[src/rtl/pipe_pkg.sv]
// rtl/pipe_pkg.sv - shared pipeline-stage types and constants
package pipe_pkg;

  // Occupancy-coded state: the encoding doubles as the number of held beats.
  typedef enum logic [1:0] {
    EMPTY = 2'd0,
    ONE   = 2'd1,
    TWO   = 2'd2
  } pipe_state_e;

  localparam int CTRL_W_DEF = 5;

  // Bit positions inside the control field.
  localparam int MEMWR    = 0;
  localparam int JUMP     = 1;
  localparam int BRANCH   = 2;
  localparam int MEMTOREG = 3;
  localparam int REGWR    = 4;

  function automatic logic [1:0] state_occupancy(input pipe_state_e s);
    return s;
  endfunction

endpackage

[src/rtl/pipe_stage_reg_sat_counter.sv]
// rtl/pipe_stage_reg_sat_counter.sv - saturating event counter with async clear
module sat_counter #(
  parameter int W = 16
) (
  input  logic         clk,
  input  logic         clr_n,
  input  logic         inc,
  output logic [W-1:0] count
);

  localparam logic [W-1:0] CNT_MAX = {W{1'b1}};

  logic [W-1:0] count_q;
  logic [W-1:0] count_d;

  // Step by one on each requested event, pinning at the all-ones value.
  always_comb begin
    count_d = count_q;
    if (inc && (count_q != CNT_MAX)) begin
      count_d = count_q + 1'b1;
    end
  end

  // Count register, updated on the falling edge like the stage it observes.
  always_ff @(negedge clk or negedge clr_n) begin
    if (!clr_n) begin
      count_q <= '0;
    end else begin
      count_q <= count_d;
    end
  end

  assign count = count_q;

endmodule

[src/rtl/pipe_stage_reg.sv]
// rtl/pipe_stage_reg.sv - valid/ready pipeline stage register with optional skid entry
module pipe_stage_reg
  import pipe_pkg::*;
#(
  parameter int DATA_W = 32,
  parameter int CTRL_W = CTRL_W_DEF,
  parameter int SKID   = 1,
  parameter int CNT_W  = 16
) (
  input  logic              CLK,
  input  logic              RST_N,
  input  logic              flush,
  input  logic              in_valid,
  output logic              in_ready,
  input  logic [DATA_W-1:0] in_data,
  input  logic [CTRL_W-1:0] in_ctrl,
  output logic              out_valid,
  input  logic              out_ready,
  output logic [DATA_W-1:0] out_data,
  output logic [CTRL_W-1:0] out_ctrl,
  output logic [1:0]        occupancy,
  output logic [CNT_W-1:0]  stall_cnt
);

  pipe_state_e       state_q;
  pipe_state_e       state_d;
  logic [DATA_W-1:0] main_data_q;
  logic [DATA_W-1:0] main_data_d;
  logic [CTRL_W-1:0] main_ctrl_q;
  logic [CTRL_W-1:0] main_ctrl_d;
  logic [DATA_W-1:0] skid_data_q;
  logic [DATA_W-1:0] skid_data_d;
  logic [CTRL_W-1:0] skid_ctrl_q;
  logic [CTRL_W-1:0] skid_ctrl_d;
  logic              in_fire;
  logic              out_fire;
  logic              stall;

  assign out_valid = (state_q != EMPTY);

  // Skid mode decodes in_ready from state alone so out_ready never reaches it
  // combinationally; single-entry mode must look at out_ready to stream.
  generate
    if (SKID != 0) begin : g_skid_ready
      assign in_ready = (state_q != TWO);
    end else begin : g_single_ready
      assign in_ready = out_ready | ~out_valid;
    end
  endgenerate

  assign in_fire  = in_valid & in_ready;
  assign out_fire = out_valid & out_ready;

  // Next state and register loads; flush wins and squashes every control field.
  always_comb begin
    state_d     = state_q;
    main_data_d = main_data_q;
    main_ctrl_d = main_ctrl_q;
    skid_data_d = skid_data_q;
    skid_ctrl_d = skid_ctrl_q;
    if (flush) begin
      state_d     = EMPTY;
      main_ctrl_d = '0;
      skid_ctrl_d = '0;
    end else begin
      unique case (state_q)
        EMPTY: begin
          if (in_fire) begin
            state_d     = ONE;
            main_data_d = in_data;
            main_ctrl_d = in_ctrl;
          end
        end
        ONE: begin
          if (in_fire && out_fire) begin
            main_data_d = in_data;
            main_ctrl_d = in_ctrl;
          end else if (in_fire && (SKID != 0)) begin
            state_d     = TWO;
            skid_data_d = in_data;
            skid_ctrl_d = in_ctrl;
          end else if (out_fire) begin
            state_d     = EMPTY;
            main_ctrl_d = '0;
          end
        end
        TWO: begin
          if (out_fire) begin
            state_d     = ONE;
            main_data_d = skid_data_q;
            main_ctrl_d = skid_ctrl_q;
            skid_ctrl_d = '0;
          end
        end
        default: begin
          state_d     = EMPTY;
          main_ctrl_d = '0;
          skid_ctrl_d = '0;
        end
      endcase
    end
  end

  // State, main and skid registers, captured on the falling edge.
  always_ff @(negedge CLK or negedge RST_N) begin
    if (!RST_N) begin
      state_q     <= EMPTY;
      main_data_q <= '0;
      main_ctrl_q <= '0;
      skid_data_q <= '0;
      skid_ctrl_q <= '0;
    end else begin
      state_q     <= state_d;
      main_data_q <= main_data_d;
      main_ctrl_q <= main_ctrl_d;
      skid_data_q <= skid_data_d;
      skid_ctrl_q <= skid_ctrl_d;
    end
  end

  assign out_data  = main_data_q;
  assign out_ctrl  = out_valid ? main_ctrl_q : '0;
  assign occupancy = state_occupancy(state_q);
  assign stall     = out_valid & ~out_ready;

  sat_counter #(
    .W(CNT_W)
  ) u_stall_cnt (
    .clk  (CLK),
    .clr_n(RST_N),
    .inc  (stall),
    .count(stall_cnt)
  );

endmodule
[config.mk]
export PLATFORM = ihp-sg13g2
export DESIGN_NAME = pipe_stage_reg
export DESIGN_NICKNAME = d
export VERILOG_FILES = /design/src/rtl/pipe_pkg.sv /design/src/rtl/pipe_stage_reg_sat_counter.sv /design/src/rtl/pipe_stage_reg.sv
export SDC_FILE = /design/constraint.sdc
export NUM_CORES = 1
export LEC_CHECK = 0
export BUFFER_PORTS_ARGS = -buffer_cell sg13g2_buf_2
export CAP_MARGIN = 30
export CORE_UTILIZATION = 55
export DETAILED_ROUTE_END_ITERATION = 7
export PLACE_DENSITY = 0.82
export SLEW_MARGIN = 20
export SYNTH_ARGS = -nofsm -noshare
export SYNTH_HDL_FRONTEND = slang
export SYNTH_SLANG_ARGS = --single-unit
export TNS_END_PERCENT = 10
[constraint.sdc]
create_clock -name CLK -period 1.7 [get_ports CLK]
set_clock_uncertainty 0.15 [all_clocks]
set_input_delay 0.255 -clock CLK [delete_from_list [all_inputs] [get_ports CLK]]
set_output_delay 0.255 -clock CLK [all_outputs]
set_load 0.05 [all_outputs]
==> run_results.csv, run 1 <==
group,metric,value,unit
clock_network,clock_latency,330,ps
logic_synthesis,yosysTopAreaCell,"dfrbpq_1",
layout,final_common_cell,"mux2_1",
critical_path,worstPathArrival,1690,ps
die,ios,99,
power,p_int,0.00540,W
drt,wirelength_metal2,10.0,mm
sta,rsz0062_at_grt,"true",
power,power_frac_seq,51.9,%
sta,fanout_violations,1,
critical_path,r2r_start,"occupancy[0]",
logic_synthesis,synth.distinct_cells,26,
clock_network,clockRootBuffer,"buf_4",
die,die_x,154,µm
drt,wire_per_inst,27.1,µm
sta,layout_setup_ws,-392,ps
clock_network,cts_inserted_buffers,17,
power,cellPowerDensity,635,nW/µm²
drt,drt_first_pass_iters,4,
worst_hold_path,hold_path_depth,1,
drt,drc,0,
global_routing,grt_use_total,9.87,%
place,gp_congestion,0.496,
sta,worstMarginPinSlew,356,ps
clock_network,clkSinkCount,92,
layout,syn_to_final_growth,48.4,%
power,ir_worst_vdd,6.42,mV
run_status,violations,"max-fanout violations, negative setup slack",
die,dieArea,23800,µm²
drt,drtIter0Drc,195,
drt,num_vias,3467,
logic_synthesis,syn_nets,378,
worst_hold_path,min_from,"u_stall_cnt.count[10]",
logic_synthesis,synth_area_leaders,"dfrbpq_1 58%, mux2_1 26%, a21oi_1 1.9%, and2_1 1.6%, nand3_1 1.4%",
clock_network,h-tree-depth,4,
drt,wl,16.7,mm
drt,metal4_length,229,µm
die,start_util,56.3,%
global_routing,grt_pass1_vias,3685,
job,maxCapViolCount,0,
sta,final_hold_viol_count,0,
layout,drive_above_1_share,37.0,%
die,die_h,154,µm
layout,ff_latch_area,4600,µm²
power,power_frac_clock,24.3,%
worst_hold_path,hold_end,"u_stall_cnt.count[10]",
layout,nNetsFinal,656,
drt,vias_per_cell,5.63,
global_routing,grt_overflow_total,0,
place,port_buffers,98,
critical_path,r2r_cells,7,
power,power.leakage,283,nW
logic_synthesis,synthFlopType,"dfrbpq_1",
drt,dr_wl_metal3,6.40,mm
logic_synthesis,synth-seq-cells,92,
layout,insertedDiodeCount,0,
layout,fillers,413,
drt,top_layer,"Metal4",
critical_path,critPathLaunchType,"flip-flop",
logic_synthesis,syn_area,7820,µm²
die,rows,31,
power,p_comb_share,23.8,%
critical_path,reg2reg_slack,100,ps
global_routing,grt_max_degree,17,
worst_hold_path,min_path_type,"reg -> reg",
power,switching_share,26.8,%
sta,drv_slew,0,
logic_synthesis,synth_cells,336,
global_routing,grt_first_pass_wirelength,26.6,mm
critical_path,worst_ep_required_time,1290,ps
layout,layout_common_cells,"113 x mux2_1, 106 x inv_1, 97 x buf_8, 56 x buf_2, 50 x dfrbpq_2",
clock_network,cts_tree,"done",
power,power,0.00738,W
drt,detail-route-antenna-nets,0,
logic_synthesis,avgSynthCellArea,23.3,µm²
die,coreArea,13900,µm²
power,p_sw,0.00197,W
critical_path,critical_path_class,"reg -> out",
layout,fin_util,83.5,%
sta,worst_slew_margin_rel,85.8,%
global_routing,antenna_found_initial,0,
layout,multiInputGateArea,3100,µm²
logic_synthesis,yosysWarnings,1,
clock_network,cts_buffer_depth,2,
run_status,outcome,"finished with violations",
sta,hold-worst-slack,160,ps
critical_path,critPathMaxFanout,6,
place,dp_hpwl,10.8,mm
critical_path,worstPathCellList,"nor2_2 > inv_4 > and2_2 > buf_8",
critical_path,crit-reg2reg-capture,"out_data[9]",
clock_network,path_clk_slew,30,ps
critical_path,slowest_stage,"dfrbpq_2",
die,tap_cells,0,
logic_synthesis,synth_top_area_share,57.6,%
sta,setup_viol,97,
logic_synthesis,ys_seq_area_share,57.6,%
critical_path,slowest_delay,190,ps
critical_path,endpoint_kind,"primary output",
[worst max-delay path: cells and delay by family (launching register included)]
family / cells / cell delay (ps)
DFF: 1 / 190
and+or+nand+nor: 2 / 180
buffers and inverters: 2 / 140
[power groups by stage]
stage | combinational (W) | clock [W] | sequential, W
global route | 0.00185 | 0.00200 | 0.00386
finish | 0.00175 | 0.00180 | 0.00383
detailed placement | 0.00133 | 0.000233 | 0.00373
CTS | 0.00173 | 0.00177 | 0.00382
floorplan | 0.000462 | 0.000233 | 0.00412
global placement | 0.00131 | 0.000233 | 0.00371
[synthesized netlist by cell type, types with 3 or more instances]
| cell | number |
|---|---|
| nor2_1 | 13 |
| nor2b_1 | 5 |
| nand3_1 | 12 |
| a21oi_1 | 16 |
| and2_1 | 14 |
| buf_8 | 4 |
| buf_1 | 4 |
| xor2_1 | 3 |
| inv_1 | 12 |
| a22oi_1 | 3 |
| nor4_2 | 4 |
| nand2_1 | 8 |
| mux2_1 | 113 |
| buf_2 | 7 |
| o21ai_1 | 3 |
| dfrbpq_1 | 92 |
| nand2b_1 | 8 |
| nor4_1 | 3 |
| nand4_1 | 3 |
[per-layer routing]
metal	track usage (%)	vias to the layer above
Metal5	0	-
Metal4	0	0
Metal3	13.6	54
Metal2	27.6	1587
Metal1	-	1826
[metrics by stage]
| stage | instances | worst slack [ps] | TNS (ps) | instance area [µm²] |
|---|---|---|---|---|
| floorplan | 336 | -340 | -27360 | 8020 |
| finish | 616 | -392 | -12690 | 11600 |
| CTS | 612 | -407 | -12760 | 11500 |
| global placement | 494 | -416 | -37890 | 9580 |
| global route | 616 | -456 | -16110 | 11600 |
| detailed placement | 494 | -435 | -39510 | 9580 |
[state kept, by name, summed over array words and instances (netlist names)]
| signal | count |
|---|---|
| skid_data_q | 32 |
| u_stall_cnt.count | 16 |
| occupancy | 2 |
| skid_ctrl_q | 5 |
| main_ctrl_q | 5 |
| out_data | 32 |
[cell families (layout without fill, tap and decap cells)]
group / after synthesis / count (layout) / share of synthesized area [%]
flip-flops: 92 / 92 / 57.6
multiplexers: 113 / 113 / 26.2
buffers and inverters: 28 / 308 / 3.41
AND/OR/NAND/NOR: 76 / 76 / 9.23
AO/OA/AOI/OAI: 24 / 24 / 2.97
XOR/XNOR: 3 / 3 / 0.557
[worst max-delay path by stage]
stage,from,end,slack [ps],cells past startpoint
6_report,occupancy[0],out_ctrl[3],-390,4
5_1_grt,occupancy[1],out_ctrl[3],-460,4
4_1_cts,occupancy[1],out_ctrl[3],-410,4
3_5_place_dp,out_ready,out_data[0],-430,7
3_3_place_gp,out_ready,out_data[30],-420,7
2_1_floorplan,out_ready,out_data[0],-340,6
[cell type report]
| cell class | count | area share [%] |
|---|---|---|
| timing repair buffer | 184 | 25.3 |
| sequential | 92 | 39.6 |
| clock inverter | 96 | 4.50 |
| inverter | 11 | 0.563 |
| clock buffer | 17 | 3.38 |
| multi-input combinational | 216 | 26.7 |
[repair_timing]
| action | CTS | global route |
|---|---|---|
| setup endpoints to repair | 139 | 105 |
| gates cloned | 0 | 0 |
| hold buffers | 0 | 0 |
| pin swaps | 5 | 3 |
| setup buffers | 6 | 4 |
| gates resized for setup | 174 | 6 |
(Power assumes the default switching activity.)
==> run 2, diff against run 1 <==
--- a/config.mk
+++ b/config.mk
@@ -7,11 +7,13 @@
 export LEC_CHECK = 0
 export BUFFER_PORTS_ARGS = -buffer_cell sg13g2_buf_2
 export CAP_MARGIN = 30
+export CORE_ASPECT_RATIO = 1.5
 export CORE_UTILIZATION = 55
 export DETAILED_ROUTE_END_ITERATION = 7
 export PLACE_DENSITY = 0.82
 export SLEW_MARGIN = 20
 export SYNTH_ARGS = -nofsm -noshare
 export SYNTH_HDL_FRONTEND = slang
+export SYNTH_HIERARCHICAL = 1
 export SYNTH_SLANG_ARGS = --single-unit
 export TNS_END_PERCENT = 10
==> run_results.csv, run 2 <==
group,metric,value,unit
place,port_buffers,98,
drt,num_vias,3784,
clock_network,path_clk_slew,30,ps
place,placed_cell_area,9520,µm²
drt,wl,20.1,mm
critical_path,worstPathArrival,1740,ps
die,ios,99,
layout,drive_above_1_share,36.8,%
drt,vias_per_cell,6.11,
clock_network,ctsHoldBuffers,0,
logic_synthesis,synthSimpleGateAreaFrac,8.55,%
logic_synthesis,synth_cells,329,
sta,worst_slew_margin_rel,88.8,%
sta,hold-worst-slack,169,ps
die,die_x,132,µm
logic_synthesis,synth.area.mux_share,24.9,%
layout,fin_util,86.4,%
layout,fin_area,12000,µm²
worst_hold_path,min_path_type,"reg -> reg",
critical_path,critPathMaxFanout,7,
global_routing,grt_use_total,11.6,%
die,start_util,56.0,%
layout,nNetsFinal,659,
logic_synthesis,yosysMostFrequentCell,"mux2_1",
critical_path,slowest_delay,200,ps
logic_synthesis,synth.distinct_cells,27,
global_routing,grt_overflow_total,0,
clock_network,cts_tree,"done",
critical_path,worst_ep_required_time,1290,ps
drt,detail-route-antenna-nets,0,
logic_synthesis,synth_xor_area_share,1.12,%
run_status,violations,"max-fanout violations, negative setup slack",
drt,drtIter0Drc,258,
clock_network,cts_inserted_buffers,17,
place,dp_hpwl,11.8,mm
drt,drt_first_pass_iters,4,
layout,multiInputGateArea,3040,µm²
logic_synthesis,synthTopCellsByCount,"104 x mux2_1, 92 x dfrbpq_1, 13 x a21oi_1",
logic_synthesis,avgSynthCellArea,23.7,µm²
die,dieArea,23900,µm²
sta,setup_viol,133,
layout,fillers,344,
critical_path,critical_path_class,"reg -> out",
global_routing,antenna_found_initial,0,
clock_network,clkSinkCount,92,
logic_synthesis,synthFlopType,"dfrbpq_1",
layout,layout_common_cells,"104 x mux2_1, 101 x inv_1, 78 x buf_8, 55 x buf_1, 53 x buf_2",
critical_path,endpoint_kind,"primary output",
logic_synthesis,yosysWarnings,4,
drt,drc,0,
layout,insertedDiodeCount,0,
drt,wire_per_inst,32.4,µm
logic_synthesis,ys_seq_area_share,57.7,%
layout,final_common_cell,"mux2_1",
place,gp_congestion,0.508,
clock_network,cts_buffer_depth,2,
global_routing,grt_first_pass_wirelength,30.0,mm
sta,layout_setup_ws,-441,ps
logic_synthesis,synth_top_area_share,57.7,%
run_status,outcome,"finished with violations",
global_routing,grt_pass1_vias,3843,
logic_synthesis,synth_area_leaders,"dfrbpq_1 58%, mux2_1 24%, buf_8 2.4%, a21oi_1 1.5%, nor2b_1 1.4%",
die,coreArea,13900,µm²
critical_path,slowest_stage,"nor2_2",
sta,drv_slew,0,
sta,rsz0062_at_grt,"true",
logic_synthesis,syn_area,7810,µm²
power,ir_worst_vdd,9.21,mV
layout,syn_to_final_growth,54.1,%
die,rows,38,
clock_network,clock_latency,330,ps
die,die_h,181,µm
power,power.leakage,281,nW
layout,ff_latch_area,4600,µm²
logic_synthesis,yosysTopAreaCell,"dfrbpq_1",
sta,fanout_violations,1,
logic_synthesis,synth_comb_area_leader,"multiplexers",
logic_synthesis,synth-seq-cells,92,
die,tap_cells,0,
clock_network,h-tree-depth,4,
global_routing,grt_max_degree,17,
logic_synthesis,synth-compound-area-share,3.56,%
clock_network,clockRootBuffer,"buf_8",
job,maxCapViolCount,0,
sta,worstMarginPinSlew,282,ps
sta,final_hold_viol_count,0,
power,cellPowerDensity,679,nW/µm²
critical_path,worstPathCellList,"nor2_2 > nor2b_2 > buf_8",
logic_synthesis,syn_nets,371,
critical_path,critPathLaunchType,"flip-flop",
[run 2: cell count changes in the layout (fill, tap and decap cells not counted), sizes merged, moves of 4 or more]
cell and change:
buf +11, and2 -8, nand4 +6, a21o +5, nor4 -7, o21ai +5, xnor2 +6, a21oi -4
mux2 -6, inv -5, nor2 -4, nand3 -4, nor2b +7
[run 2: cells by family after synthesis]
family / Yosys count
multiplexers: 107
flip-flops: 92
AND/OR/NAND/NOR: 72
AO/OA/AOI/OAI: 28
buffers and inverters: 24
XOR/XNOR: 6
[run 2: cell type report]
| type | instances | area share, % |
|---|---|---|
| clock inverter | 96 | 4.34 |
| timing repair buffer | 195 | 25.7 |
| clock buffer | 17 | 6.23 |
| sequential | 92 | 38.2 |
| multi-input combinational | 213 | 25.3 |
| inverter | 6 | 0.287 |
[run 2: final timing paths]
kind	slack [ps]	from	cells past startpoint	to
max	-440	occupancy[0]	3	out_ctrl[2]
min	170	skid_ctrl_q[2]	1	skid_ctrl_q[2]
max reg2reg	40	occupancy[0]	8	out_data[28]
min reg2reg	170	skid_ctrl_q[2]	1	skid_ctrl_q[2]
max in group asynchronous	240	RST_N	3	out_data[28]
min in group asynchronous	990	RST_N	2	u_stall_cnt/count[5]
[run 2: power breakdown]
part	switching [W]	internal [W]	total [W]
Sequential	0.000236	0.00358	0.00381
Clock	0.00109	0.00159	0.00268
Combinational	0.000787	0.000889	0.00168
[run 2: per-layer routing]
metal	wire length, µm	GRT usage [%]	vias up
Metal5	20	0	-
Metal4	1320	0.964	2
Metal3	6710	13.5	175
Metal1	-	-	1826
Metal2	12000	34.7	1781
[run 2: repair_timing]
| action | CTS | global route |
|---|---|---|
| endpoints found under the setup margin | 138 | 139 |
| setup buffers | 8 | 7 |
| pin swaps | 8 | 9 |
| resized for setup | 175 | 18 |
[run 2: per-stage QoR]
stage	total power [W]	TNS (ps)	std cells	setup slack, ps
6_report	0.00817	-15750	619	-441
5_1_grt	0.00846	-19200	619	-482
4_1_cts	0.00803	-15180	613	-431
3_5_place_dp	0.00521	-39370	494	-509
3_3_place_gp	0.00516	-36500	494	-447
2_1_floorplan	0.00472	-27800	329	-355
[run 2: critical path, delay by kind of cell (launching register included)]
family / cells / cell delay [ps]
buf+inv: 1 / 100
flops: 1 / 180
simple gates: 2 / 290
==> run 3, diff against run 2 <==
--- a/config.mk
+++ b/config.mk
@@ -5,12 +5,11 @@
 export SDC_FILE = /design/constraint.sdc
 export NUM_CORES = 1
 export LEC_CHECK = 0
-export BUFFER_PORTS_ARGS = -buffer_cell sg13g2_buf_2
 export CAP_MARGIN = 30
 export CORE_ASPECT_RATIO = 1.5
-export CORE_UTILIZATION = 55
+export CORE_UTILIZATION = 35
 export DETAILED_ROUTE_END_ITERATION = 7
-export PLACE_DENSITY = 0.82
+export DONT_BUFFER_PORTS = 1
 export SLEW_MARGIN = 20
 export SYNTH_ARGS = -nofsm -noshare
 export SYNTH_HDL_FRONTEND = slang
==> run_results.csv, run 3 (same netlist as run 2, synthesis figures left out) <==
group,metric,value,unit
run_status,outcome,"finished with violations",
run_status,violations,"max-fanout violations, negative setup slack",
drt,wl,14.9,mm
clock_network,cts_buffer_depth,2,
power,power,0.00742,W
layout,final_common_cell,"mux2_1",
die,start_util,35.4,%
clock_network,clock_latency,310,ps
power,p_int,0.00563,W
global_routing,grt_pass1_vias,3042,
power,p_sw,0.00179,W
clock_network,cts_inserted_buffers,17,
layout,drive_above_1_share,23.1,%
critical_path,critical_path_class,"reg -> out",
critical_path,cpLargestDelayFamily,"simple AND/OR/NAND/NOR gates",
die,rows,48,
sta,fanout_violations,1,
die,die_x,157,µm
die,dieArea,34200,µm²
place,dp_hpwl,10.8,mm
power,p_comb_share,10.7,%
clock_network,clkSinkCount,92,
place,port_buffers,0,
sta,drv_slew,0,
layout,nNetsFinal,546,
clock_network,clockRootBuffer,"buf_8",
critical_path,worst_ep_required_time,1290,ps
global_routing,grt_max_degree,93,
sta,worst_slew_margin_rel,86.3,%
power,power.leakage,833,nW
die,tap_cells,0,
place,gp_congestion,0.507,
drt,detail-route-antenna-nets,0,
die,ios,99,
critical_path,critPathMaxFanout,7,
die,die_h,218,µm
critical_path,worst-path-buf-inv,1,
sta,layout_setup_ws,-420,ps
layout,syn_to_final_growth,27.8,%
layout,insertedDiodeCount,0,
clock_network,path_clk_slew,30,ps
clock_network,h-tree-depth,4,
drt,num_vias,2978,
global_routing,grt_use_total,5.96,%
clock_network,ctsHoldBuffers,0,
sta,rsz0062_at_grt,"true",
power,switching_share,24.1,%
global_routing,grt_first_pass_wirelength,22.7,mm
drt,drtIter0Drc,121,
power,power_frac_seq,54.8,%
sta,setup-tns-final,-9790,ps
drt,drc,0,
critical_path,endpoint_kind,"primary output",
sta,worstMarginPinSlew,342,ps
layout,fillers,1267,
drt,drt_first_pass_iters,4,
die,coreArea,22000,µm²
critical_path,critPathLaunchType,"flip-flop",
critical_path,worstPathArrival,1720,ps
layout,layout_common_cells,"104 x mux2_1, 101 x inv_1, 50 x dfrbpq_2, 48 x buf_1, 42 x dfrbpq_1",
sta,final_hold_viol_count,0,
global_routing,grt_overflow_total,0,
global_routing,antenna_found_initial,0,
clock_network,cts_tree,"done",
critical_path,slowest_delay,190,ps
power,ir_worst_vdd,8.92,mV
critical_path,slowest_stage,"nor2_2",
power,power_frac_clock,34.5,%
job,maxCapViolCount,0,
power,cellPowerDensity,744,nW/µm²
critical_path,worstPathCellList,"nor2_2 > nor2b_2 > buf_8",
drt,wire_per_inst,29.4,µm
worst_hold_path,min_path_type,"reg -> reg",
drt,vias_per_cell,5.89,
sta,setup_viol,98,
-- run 3: per-stage QoR --
step	util, %	hold slack [ps]	instance area, µm²	setup WS, ps	std cells
2_1_floorplan	-	141	7840	-355	329
3_3_place_gp	38.6	150	8510	-360	394
3_5_place_dp	38.6	155	8510	-380	394
4_1_cts	45.1	162	9950	-431	506
5_1_grt	45.3	172	9970	-478	506
6_report	45.3	164	9970	-420	506
-- run 3: path summary, 6_finish.rpt --
check                                    start              endpoint  slack [ps]  depth (start not counted)
worst max-delay path              occupancy[1]           out_ctrl[0]        -420                          3
worst min-delay path            skid_ctrl_q[1]        skid_ctrl_q[1]         160                          1
worst max register to register    occupancy[0]          out_data[27]         140                          8
worst min register to register  skid_ctrl_q[1]        skid_ctrl_q[1]         160                          1
max in group asynchronous                RST_N        skid_data_q[3]         550                          0
min in group asynchronous                RST_N  u_stall_cnt/count[0]         740                          0
-- run 3: power by group through the flow --
stage	clock network, W	logic, W	registers, W
finish	0.00256	0.000793	0.00407
global route	0.00277	0.000854	0.00411
CTS	0.00259	0.000797	0.00408
detailed placement	0.000236	0.000749	0.00403
global placement	0.000236	0.000733	0.00402
floorplan	0.000236	0.000419	0.00407
-- run 3: final cells by class --
class / count / area (µm²) / area share (%)
clock buffer: 17 / 749 / 7.51
clock inverter: 96 / 523 / 5.24
inverter: 6 / 34.5 / 0.346
multi-input combinational: 213 / 3010 / 30.2
sequential: 92 / 4600 / 46.1
timing repair buffer: 82 / 1060 / 10.6
-- run 3: per-layer routing --
metal	share of wire (%)	track usage, %	routed length (µm)	vias to the layer above
Metal5	0	0	0	-
Metal1	-	-	-	1597
Metal4	3.2	0.129	477	0
Metal3	42	9.24	6320	81
Metal2	54	15.0	8080	1300
-- run 3: what timing repair did --
| item | CTS | global route |
|---|---|---|
| setup endpoints to repair | 93 | 118 |
| gates cloned | 0 | 0 |
| resized for setup | 56 | 9 |
| pin swaps | 2 | 1 |
| setup buffers | 1 | 0 |
